<file path="src/rtl/spi_master.sv">
// SPI master, mode 0 (SCLK idle low, data launched on the falling edge, sampled
// on the rising edge by the slave), MSB first, single slave select.
// SCLK, MOSI and SS_N are all registered, so they have no combinational glitches.
module spi_master #(
  parameter int CLK_DIVIDE = 4,
  parameter int SPI_MAXLEN = 32
) (
  input  logic                        clk,
  input  logic                        sresetn,
  input  logic                        start_cmd,
  output logic                        spi_drv_rdy,
  input  logic [$clog2(SPI_MAXLEN):0] n_clks,
  input  logic [SPI_MAXLEN-1:0]       tx_data,
  output logic [SPI_MAXLEN-1:0]       rx_miso,
  output logic                        SCLK,
  output logic                        MOSI,
  input  logic                        MISO,
  output logic                        SS_N
);

  localparam int NW = $clog2(SPI_MAXLEN) + 1;
  localparam int DW = $clog2(CLK_DIVIDE);
  localparam int H  = CLK_DIVIDE / 2;
  localparam logic [DW-1:0] HALF_LAST = DW'(H - 1);
  localparam logic [NW-1:0] MAXLEN_N  = NW'(SPI_MAXLEN);

  typedef enum logic [2:0] {
    S_IDLE,
    S_LEAD,
    S_SCLK_HI,
    S_SCLK_LO,
    S_TRAIL
  } state_t;

  state_t                r_state, w_state_nxt;
  logic [DW-1:0]         r_div, w_div_nxt;
  logic [NW-1:0]         r_cnt, w_cnt_nxt;
  logic [SPI_MAXLEN-1:0] r_tx, w_tx_nxt;
  logic [SPI_MAXLEN-1:0] r_rx, w_rx_nxt;
  logic [SPI_MAXLEN-1:0] r_rx_out, w_rx_out_nxt;
  logic                  r_sclk, w_sclk_nxt;
  logic                  r_mosi, w_mosi_nxt;
  logic                  r_ssn, w_ssn_nxt;
  logic                  r_rdy, w_rdy_nxt;

  logic                  w_half_done;
  logic [NW-1:0]         w_len;
  logic [SPI_MAXLEN-1:0] w_tx_load;

  // Oversized requests are clamped to the shift register width; the transmit
  // word is left-aligned so the current bit is always the register MSB.
  assign w_half_done = (r_div == HALF_LAST);
  assign w_len       = (n_clks > MAXLEN_N) ? MAXLEN_N : n_clks;
  assign w_tx_load   = tx_data << (MAXLEN_N - w_len);

  assign SCLK        = r_sclk;
  assign MOSI        = r_mosi;
  assign SS_N        = r_ssn;
  assign spi_drv_rdy = r_rdy;
  assign rx_miso     = r_rx_out;

  // State and datapath registers; reset aborts any transfer immediately
  always_ff @(posedge clk or negedge sresetn) begin
    if (!sresetn) begin
      r_state  <= S_IDLE;
      r_div    <= '0;
      r_cnt    <= '0;
      r_tx     <= '0;
      r_rx     <= '0;
      r_rx_out <= '0;
      r_sclk   <= 1'b0;
      r_mosi   <= 1'b0;
      r_ssn    <= 1'b1;
      r_rdy    <= 1'b1;
    end else begin
      r_state  <= w_state_nxt;
      r_div    <= w_div_nxt;
      r_cnt    <= w_cnt_nxt;
      r_tx     <= w_tx_nxt;
      r_rx     <= w_rx_nxt;
      r_rx_out <= w_rx_out_nxt;
      r_sclk   <= w_sclk_nxt;
      r_mosi   <= w_mosi_nxt;
      r_ssn    <= w_ssn_nxt;
      r_rdy    <= w_rdy_nxt;
    end
  end

  // Next-state and next-output logic; every non-idle state lasts H clocks
  always_comb begin
    w_state_nxt  = r_state;
    w_div_nxt    = r_div;
    w_cnt_nxt    = r_cnt;
    w_tx_nxt     = r_tx;
    w_rx_nxt     = r_rx;
    w_rx_out_nxt = r_rx_out;
    w_sclk_nxt   = r_sclk;
    w_mosi_nxt   = r_mosi;
    w_ssn_nxt    = r_ssn;
    w_rdy_nxt    = r_rdy;

    if (r_state != S_IDLE) begin
      w_div_nxt = w_half_done ? '0 : r_div + DW'(1);
    end

    case (r_state)
      S_IDLE: begin
        if (start_cmd && (n_clks != '0)) begin
          w_tx_nxt    = w_tx_load;
          w_cnt_nxt   = w_len;
          w_rx_nxt    = '0;
          w_div_nxt   = '0;
          w_ssn_nxt   = 1'b0;
          w_rdy_nxt   = 1'b0;
          w_mosi_nxt  = w_tx_load[SPI_MAXLEN-1];
          w_state_nxt = S_LEAD;
        end
      end
      S_LEAD: begin
        if (w_half_done) begin
          w_sclk_nxt  = 1'b1;
          w_state_nxt = S_SCLK_HI;
        end
      end
      S_SCLK_HI: begin
        if (w_half_done) begin
          w_sclk_nxt = 1'b0;
          w_rx_nxt   = {r_rx[SPI_MAXLEN-2:0], MISO};
          w_cnt_nxt  = r_cnt - NW'(1);
          if (r_cnt > NW'(1)) begin
            w_tx_nxt    = {r_tx[SPI_MAXLEN-2:0], 1'b0};
            w_mosi_nxt  = r_tx[SPI_MAXLEN-2];
            w_state_nxt = S_SCLK_LO;
          end else begin
            w_state_nxt = S_TRAIL;
          end
        end
      end
      S_SCLK_LO: begin
        if (w_half_done) begin
          w_sclk_nxt  = 1'b1;
          w_state_nxt = S_SCLK_HI;
        end
      end
      S_TRAIL: begin
        if (w_half_done) begin
          w_ssn_nxt    = 1'b1;
          w_mosi_nxt   = 1'b0;
          w_rx_out_nxt = r_rx;
          w_rdy_nxt    = 1'b1;
          w_state_nxt  = S_IDLE;
        end
      end
      default: begin
        w_state_nxt = S_IDLE;
      end
    endcase
  end

endmodule

</file>
<file path="config.mk">
export PLATFORM = ihp-sg13g2
export DESIGN_NAME = spi_master
export DESIGN_NICKNAME = d
export VERILOG_FILES = /design/src/rtl/spi_master.sv
export SDC_FILE = /design/constraint.sdc
export NUM_CORES = 1
export LEC_CHECK = 0
export ABC_CLOCK_PERIOD_IN_PS = 1640
export BUFFER_PORTS_ARGS = -buffer_cell sg13g2_buf_2
export CAP_MARGIN = 30
export CORE_MARGIN = 20
export CORE_UTILIZATION = 51
export CTS_CLUSTER_SIZE = 5
export DETAILED_ROUTE_END_ITERATION = 8
export HOLD_SLACK_MARGIN = 0.1
export PLACE_DENSITY = 0.74
export SETUP_SLACK_MARGIN = 0.3
export SKIP_LAST_GASP = 1
export SLEW_MARGIN = 0
export SYNTH_ARGS = -nofsm -noshare
export SYNTH_HDL_FRONTEND = slang
export SYNTH_SLANG_ARGS = --single-unit
</file>
<file path="constraint.sdc">
create_clock -name clk -period 1.64 [get_ports clk]
set_input_delay 0.246 -clock clk [delete_from_list [all_inputs] [get_ports clk]]
set_output_delay 0.246 -clock clk [all_outputs]
set_load 0.005 [all_outputs]
</file>
==> results of run 1 <==
worst max-delay path by stage:
| stage | startpoint | end | slack, ns | depth (start not counted) |
|---|---|---|---|---|
| floorplan | n_clks[2] | r_tx[17] | 0.22 | 10 |
| global placement | n_clks[1] | r_tx[29] | -0.1 | 10 |
| detailed placement | n_clks[1] | r_tx[29] | -0.11 | 10 |
| CTS | n_clks[0] | r_tx[29] | 0.30 | 11 |
| global route | n_clks[1] | r_tx[29] | 0.24 | 11 |
| finish | n_clks[1] | r_tx[29] | 0.29 | 11 |
where the power goes:
group	internal (mW)	switching, mW
clock	1.46	0.730
sequential	4.48	0.275
combinational	1.23	1.56
kinds of logic (layout without fill, tap and decap cells):
kind of cell	after synthesis	after routing	share of synthesized area, %
and+or+nand+nor	239	239	17.02
xor gates and xnor gates	2	2	0.2358
AOI/OAI and AO/OA	235	235	19.78
DFF	109	109	43.37
muxes	60	60	9.344
buffers and inverters	149	366	10.24
routing by layer:
metal   GRT usage (%)  wire (um)  part of all wire, %  vias up
Metal5              0         48                 0.18        -
Metal4         0.3479       1683                  6.2        4
Metal3          13.84      11380                   42      285
Metal2          24.29      13870                   51     3075
Metal1              -          -                    -     3319
worst max-delay path: cells and delay by family:
| family | cells | cell delay [ns] |
|---|---|---|
| AOI/OAI and AO/OA | 5 | 0.61 |
| muxes | 1 | 0.15 |
| buffers and inverters | 4 | 0.29 |
| and+or+nand+nor | 1 | 0.21 |
registers in the layout (all words and copies together) (netlist names):
signal	cells
rx_miso	32
SCLK	1
MOSI	1
r_div	2
r_state	3
spi_drv_rdy	1
r_rx	32
r_tx	31
r_cnt	6
area by class of cell:
class                      instances  share of cell area [%]
multi-input combinational        536                   38.87
clock inverter                     3                  0.1093
timing repair buffer             267                   17.35
inverter                          79                   2.901
sequential                       109                   35.76
clock buffer                      17                   5.013
repair_timing:
action	in CTS	in global routing
hold endpoints to repair	0	0
pin swaps	7	20
resized for setup	13	23
setup buffers	10	19
endpoints found under the setup margin	50	59
layout by cell type, fill, tap and decap left out, types with 3 or more instances in the layout:
master,Yosys,final
or2_1,12,12
buf_1,20,130
o21ai_1,74,74
nand2_2,2,14
nor2b_1,13,11
nor3_1,14,13
dfrbpq_2,0,3
and2_1,12,11
buf_2,24,106
buf_4,16,12
a21oi_1,42,40
mux2_1,56,55
nand2b_2,2,3
nand3_1,25,25
a22oi_1,90,90
and3_1,5,4
nor2_1,60,58
a21oi_2,1,3
a221oi_1,20,20
nand2_1,48,36
inv_1,79,80
mux4_1,3,3
and4_1,6,6
nand4_1,6,6
a21o_1,8,8
buf_8,10,17
dfrbpq_1,109,106
nand3b_1,4,4
nand2b_1,22,21
buf_16,0,19
nor2_2,3,5
==> run metrics, run 1 <==
outcome finished with violations; failing checks max-fanout violations; clk_skew around 0.0073 ns; worst r2r src r_state[2]; Global Route Usage Sum under 10%; reported max-cap violation count 0; most frequent cell after synthesis dfrbpq_1; Arr. time, crit path about 1.5 ns; post-synthesis sequential area ratio between 40 and 50%; Layout Utilization a little under two thirds; Post-Syn Instances between 700 and 800; Least-Margin Pin Slew between 0.2 and 0.3 ns; Final min period 1.351 ns; Starting Density 52.53%; total global routing overflow 0; vias in the first global route ~6,500; Cell Pwr Density about 650 nW/um^2; DRC Markers 0; Critical Path RT 1.80 ns; post-route ant nets 0; antenna fix cells 0; Setup WS post-layout roughly 0.29 ns; first-pass GRT wire length between 40 and 50 mm; r2r worst-path depth 8; via count roughly 6,700; Area contributors post-synth dfrbpq_1 43%, mux2_1 8.3%, a22oi_1 7.9%; layout cell share with drive strength beyond 1 around a fifth; largest area contributor in the netlist dfrbpq_1; Max Fclk approximately 740 MHz; Rows 40; master of the slowest instance on the critical path and3_2; placed instance count approximately 960; slew margin rel. between 80 and 90%; Crit. End Element flip-flop; Mean Syn Cell Area 15.51 sq um; final WL 26.98 mm; crit share post-route approximately 80%; Die W around 200 um; RSZ-0062 raised after global routing yes; top-area cell type share of the netlist area around 43%; CTS Sinks between 100 and 150; I/O Buffers 77; largest net degree at the start of global routing 17; Final Hold Vio Count 0; Leak approximately 630 nW; pins over their fanout limit 1; FF-to-FF setup slack between 0.3 and 0.4 ns; hold_buf cts 0; Register Area between 5000 and 6000 sq um; Netlist Area Pre-Place between 10,000 and 15,000 sq um; Hold Path End r_rx[0]; fillers 1,198; Die Footprint approximately 38,000 sq um; R2R Path End r_tx[17]; initial antenna violation count 0; hold path cells 3; Hold Path Class in2reg; Max FO, Critical Path 5; post-route cell area around 15,000 sq um; CTS tree built; Yosys Warn Count 1; layout net count ~1,100; most frequent cells after synthesis 109 x dfrbpq_1, 90 x a22oi_1, 79 x inv_1; DP Worst Slack -0.1104 ns; Worst Min Path Start MISO; HPWL after DPL 21.00 mm; # IOs between 70 and 80; Most used DFF post-synth dfrbpq_1; TritonRoute pass-1 iters 4; DIE HEIGHT between 150 and 200 um; dpl cell area roughly 14,000 sq um; Total Power just under 10 mW; 1st-iter DRT viols 488; Critical Path Max Stage Delay approximately 0.21 ns; CTS root buffer buf_8; syn nets around 840; #FFs+latches synth approximately 110; WS Path Type in2reg; Tap Cells 0; VDD IR max 15,440 uV; CTS Buf Count 17; H-tree Lvls 4; vias per cell approximately 6.6; final setup vio count 0; Clock Path Buffers 2; hold slack ~0.13 ns; fin cells roughly 1,000; P&R area growth vs syn 21.38%; Setup TNS 0 ns; CP startpoint kind primary input; Core ar. around 23,000 sq um; Synth cell types 35; GP Congestion about 0.55; WL/cell roughly 27 um; clock latency on the worst-skew pair 0.29 ns; multi-input logic area 5810 sq um; crit-path cells buf_16, buf_16, o21ai_1, and3_2, buf_1, buf_2, mux2_1, o21ai_1, a21oi_1, a22oi_1, a22oi_1; CTS clk-pin slew, worst paths 0.03 ns; max-slew violation count 0
Note: power is estimated with default switching activity, not from simulation.
==> run 2: changes to the inputs <==
--- a/config.mk
+++ b/config.mk
@@ -5,7 +5,7 @@
 export SDC_FILE = /design/constraint.sdc
 export NUM_CORES = 1
 export LEC_CHECK = 0
-export ABC_CLOCK_PERIOD_IN_PS = 1640
+export ABC_CLOCK_PERIOD_IN_PS = 1400
 export BUFFER_PORTS_ARGS = -buffer_cell sg13g2_buf_2
 export CAP_MARGIN = 30
 export CORE_MARGIN = 20
==> constraint.sdc (replaced) <==
create_clock -name clk -period 1.4 [get_ports clk]
set_input_delay 0.21 -clock clk [delete_from_list [all_inputs] [get_ports clk]]
set_output_delay 0.21 -clock clk [all_outputs]
set_load 0.005 [all_outputs]
==> run 2 against run 1 <==
  * The run still ends with max-fanout violations unresolved
  * Clock power up 21%
  * Global-route usage is 0.71 points higher
  * Wire length grew 24%
  * Critical path depth unchanged
  * Worst setup slack worse by 0.21 ns
  * Sequential power grew 18%
  * Die area did not move
  * Final area up 12%
  * Clock-buffer cell count stayed put
  * Register-to-register slack worse by 0.27 ns
  * Critical path type unchanged
==> run metrics, run 2 (synthesized netlist as in run 1, its figures left out) <==
CP startpoint kind primary input; VDD IR max around 22,000 uV; # IOs just under 80; Critical Path RT approximately 1.6 ns; post-route cell area approximately 17,000 sq um; Final min period between 1 and 1.5 ns; vias in the first global route 6,835; Leak between 500 and 600 nW; GP Congestion around 0.54; worst r2r src r_state[0]; Final Hold Vio Count 0; total global routing overflow 0; Setup TNS 0 ns; CTS Sinks between 100 and 150; CTS Buf Count 17; final WL approximately 33 mm; TritonRoute pass-1 iters 4; RSZ-0062 raised after global routing yes; P&R area growth vs syn 36.17%; DIE HEIGHT approximately 200 um; Die Footprint 38,180 sq um; max-slew violation count 0; outcome finished with violations; clock latency on the worst-skew pair about 0.30 ns; most frequent cells in the layout 162 x buf_1, 132 x buf_2, 102 x dfrbpq_1; first-pass GRT wire length 45.38 mm; via count roughly 7,500; clk_skew about 0.0085 ns; layout net count 1,150; fillers ~990; Global Route Usage Sum 10.03%; HPWL after DPL ~22 mm; Starting Density a little over half; Tap Cells 0; largest net degree at the start of global routing 17; vias per cell 6.763; Rows 40; DRC Markers 0; CTS root buffer buf_8; layout cell share with drive strength beyond 1 27.68%; crit share post-route between 90 and 100%; Arr. time, crit path 1.47 ns; Clock Path Buffers 2; Hold Path Class in2async; WL/cell roughly 30 um; initial antenna violation count 0; CTS tree built; H-tree Lvls 4; post-route ant nets 0; Cell Pwr Density a little under 800 nW/um^2; 1st-iter DRT viols around 610; hold slack roughly 0.15 ns; Die W between 150 and 200 um; most common library cell in the layout ignoring fill and taps buf_1; Max Fclk around 760 MHz; dpl cell area 14,170 sq um; I/O Buffers 77; Crit. End Element flip-flop; Least-Margin Pin Slew approximately 0.27 ns; pins over their fanout limit 1; failing checks max-fanout violations; Max FO, Critical Path 7; CTS clk-pin slew, worst paths approximately 0.03 ns; final setup vio count 0; CP startpoint n_clks[0]; slew margin rel. between 80 and 90%; reported max-cap violation count 0; Core ar. around 23,000 sq um; WS Path Type in2reg; antenna fix cells 0
-- run 2: worst paths after layout --
kind | end | slack (ns) | cells past startpoint
max | r_tx[14] | 0.08 | 11
min | r_rx[2] | 0.15 | 1
max reg2reg | r_tx[30] | 0.12 | 8
min reg2reg | r_tx[9] | 0.29 | 2
max in group asynchronous | r_tx[17] | 0.66 | 4
min in group clk | r_cnt[1] | 0.20 | 4
-- run 2: timing repair --
| action | CTS | global route |
|---|---|---|
| pin swaps | 49 | 62 |
| hold buffers | 1 | 0 |
| gates resized for setup | 103 | 86 |
| hold endpoints to repair | 1 | 0 |
| endpoints found under the setup margin | 104 | 101 |
| setup buffers | 35 | 34 |
-- run 2: area by class of cell --
cell class | count | area [sq um] | share of cell area, %
Clock buffer | 17 | 749.3 | 4.469
Clock inverter | 3 | 16.33 | 0.09738
Inverter | 79 | 435.5 | 2.597
Multi-Input combinational cell | 536 | 5991 | 35.73
Sequential cell | 109 | 5352 | 31.92
Timing Repair Buffer | 365 | 4224 | 25.19
-- run 2: worst max-delay path: stages --
cell and delay [ns]:
buf_16 0.06, buf_16 0.07, o21ai_1 0.16, and3_2 0.25, buf_2 0.11, buf_8 0.08, nand3_1 0.07, o21ai_1 0.07
mux2_2 0.16, a22oi_1 0.09, o21ai_1 0.14
-- run 2: power by group --
part / internal [mW] / switching (mW) / total, mW
Combinational: 2.53 / 2.40 / 4.93
Sequential: 5.25 / 0.346 / 5.60
Clock: 1.72 / 0.946 / 2.66
Total: 9.50 / 3.70 / 13.2
-- run 2: routing by layer --
layer	vias to the layer above	routed length [um]	global-route usage [%]
Metal2	3522	17220	25.72
Metal3	447	13420	15.12
Metal1	3526	-	-
Metal5	-	16	0
Metal4	5	2786	0.5218
-- run 2: per-stage QoR --
step | utilization (%) | total power, mW | instances | worst slack (ns)
floorplan | - | 8.191 | 794 | 0.01543
global placement | 60.39 | 8.695 | 1018 | -0.1979
detailed placement | 60.43 | 8.775 | 1019 | -0.2684
CTS | 67.67 | 12.03 | 1075 | 0.1760
global route | 71.53 | 13.68 | 1109 | 0.04641
finish | 71.53 | 13.20 | 1109 | 0.07840
==> run 3: changes to the inputs <==
--- a/config.mk
+++ b/config.mk
@@ -5,6 +5,7 @@
 export SDC_FILE = /design/constraint.sdc
 export NUM_CORES = 1
 export LEC_CHECK = 0
+export ABC_AREA = 1
 export ABC_CLOCK_PERIOD_IN_PS = 1400
 export BUFFER_PORTS_ARGS = -buffer_cell sg13g2_buf_2
 export CAP_MARGIN = 30
==> run 3 against run 2 <==
  * The flow still finishes with violations (max-fanout violations)
  * Critical endpoint is now r_tx[16]
  * Non-clock buffer count decreased by 17
  * Combinational power increased by 40%
  * Wire length fell by 2.4%
  * Die area decreased by 3.8%
  * Clock skew up 0.020 ns
  * Maximum frequency shrank 3.6%
  * Clock-buffer cell count did not move
  * Sequential power is 0.9% lower
  * Flip-flop and latch count unchanged
  * Largest cell class unchanged
  * First-iteration DRC count grew 2.6%
  * Critical path type is now reg2reg
  * Synthesized area down 4.7%
  * Largest power group is now combinational logic
==> run metrics, run 3 <==
R2R Path End r_tx[16]; Rows 39; Critical Path Max Stage Delay around 0.2 ns; # IOs 78; worst r2r src r_state[0]; Leak 519.0 nW; post-route cell area about 17,000 sq um; WS Path Type reg2reg; WL/cell 27.23 um; CTS Buf Count 17; Crit. End Element flip-flop; HPWL after DPL around 21 mm; failing checks max-fanout violations; VDD IR max ~26,000 uV; Top cell by count, worst path nor2_2; CTS clk-pin slew, worst paths approximately 0.03 ns; CP startpoint kind flip-flop; Setup WS post-layout around 0.029 ns; slew margin rel. about nine tenths; Starting Density between 50 and 60%; most frequent cells after synthesis 220 x nand2_1, 113 x o21ai_1, 109 x dfrbpq_1; post-synthesis sequential area ratio between 40% and 50%; reported max-cap violation count 0; Final Hold Vio Count 0; P&R area growth vs syn 43.30%; antenna fix cells 0; max-slew violation count 0; Global Route Usage Sum a little over a tenth; CTS root buffer buf_8; placed instance count roughly 1,100; GP Congestion 0.4807; via count about 7,700; clock latency on the worst-skew pair between 0.3 and 0.4 ns; Metal2 WL 17.05 mm; RSZ-0062 raised after global routing yes; outcome finished with violations; 1st-iter DRT viols 629; CTS tree built; Netlist Area Pre-Place about 12,000 sq um; TritonRoute pass-1 iters 5; fillers 853; total global routing overflow 0; master of the slowest instance on the critical path dfrbpq_2; largest area contributor in the netlist dfrbpq_1; post-route ant nets 0; Final min period ~1.4 ns; wire length on Metal3 between 10 and 15 mm; layout cell share with drive strength beyond 1 a little under a third; Post-Syn Instances 885; Arr. time, crit path ~1.5 ns; Synth cell types 28; CTS Sinks 109; Total Power approximately 15 mW; Core ar. 22,290 sq um; Cell Pwr Density 895.7 nW/um^2; Hold Path Class in2async; initial antenna violation count 0; fin cells approximately 1,200; dpl cell area roughly 14,000 sq um; most frequent cell after synthesis nand2_1; H-tree Lvls 4; DP Worst Slack -0.3193 ns; #FFs+latches synth around 110; wire length on Metal4 3.129 mm; vias in the first global route about 7,000; most frequent cells in the layout 168 x nand2_1, 149 x buf_1, 116 x buf_2; DRC Markers 0; Critical Path RT 1.57 ns; Yosys Warn Count 1; Clock Path Buffers 2; r2r worst-path depth 11; Area contributors post-synth dfrbpq_1 46%, nand2_1 14%, o21ai_1 8.7%; Least-Margin Pin Slew about 0.28 ns; DIE HEIGHT roughly 190 um; CP startpoint r_state[0]; final setup vio count 0; first-pass GRT wire length ~46 mm; clk_skew 0.02893 ns; layout net count 1,240; most common library cell in the layout ignoring fill and taps nand2_1; largest net degree at the start of global routing 17; Mean Syn Cell Area 13.26 sq um; Die W ~190 um; crit share post-route a little over nine tenths; pins over their fanout limit 1; Tap Cells 0; I/O Buffers 77; top-area cell type share of the netlist area about 46%; FF-to-FF setup slack about 0.029 ns; Max Fclk between 700 and 800 MHz; vias per cell roughly 6.4; Die Footprint between 30,000 and 40,000 sq um; Setup TNS 0 ns; Max FO, Critical Path 6; syn nets 927; Most used DFF post-synth dfrbpq_1; final WL about 33 mm; crit-path cells nor2_2, inv_2, nor2_2, a21oi_2, nor2_2, buf_2, buf_8, nand3_1, nor2_1, a21oi_1, nand2_1
==> run 3: cell type report <==
| type | instances | area (sq um) | area share [%] |
|---|---|---|---|
| inverter | 92 | 604.2 | 3.593 |
| clock inverter | 3 | 16.33 | 0.09712 |
| multi-input combinational | 630 | 5792 | 34.44 |
| clock buffer | 17 | 749.3 | 4.457 |
| sequential | 109 | 5351 | 31.82 |
| timing repair buffer | 348 | 4302 | 25.59 |
==> run 3: how the worst max path moves through the flow <==
stage	slack (ns)	end
global route	-0.008	MOSI
CTS	0.21	MOSI
floorplan	0.04	r_tx[30]
detailed placement	-0.32	MOSI
global placement	-0.12	MOSI
finish	0.03	r_tx[16]
==> run 3: metal layers <==
layer   vias to the layer above  share of wire (%)  GRT usage [%]
Metal5                        -               0.39              0
Metal4                       12                9.6         0.2083
Metal1                     3610                  -              -
Metal3                      552                 38          15.03
Metal2                     3483                 52          28.98
==> run 3: cell families after synthesis <==
| family | Yosys count | synth area share (%) |
|---|---|---|
| and+or+nand+nor | 437 | 29.83 |
| xor gates and xnor gates | 3 | 0.3711 |
| buffers and inverters | 146 | 9.093 |
| muxes | 1 | 0.1546 |
| DFF | 109 | 45.51 |
| AOI/OAI and AO/OA | 189 | 15.04 |
==> run 3: power breakdown <==
part           switching, mW  total, mW  internal, mW
logic                   3.32       6.89          3.57
registers              0.292       5.55          5.26
clock network          0.898       2.62          1.72
==> run 3: critical path: cells and delay by family, from the launching register on <==
kind,cells,cell delay [ns]
AO/OA/AOI/OAI,2,0.17
buffers and inverters,3,0.23
flip-flops,1,0.20
AND/OR/NAND/NOR,6,0.64
==> run 3: metrics by stage <==
step	hold slack (ns)	util (%)
after floorplan	0.2560	-
after global placement	0.2679	62.42
after detailed placement	0.2782	62.48
after CTS	0.1571	71.67
after global routing	0.1644	75.43
final	0.2030	75.43
==> run 3: repair_timing <==
action / in CTS / in global routing
gates resized for setup: 138 / 89
setup endpoints to repair: 102 / 103
setup buffers: 56 / 20
hold buffers: 1 / 0
endpoints found under the hold margin: 1 / 0
cloned: 0 / 0
pin swaps: 69 / 39
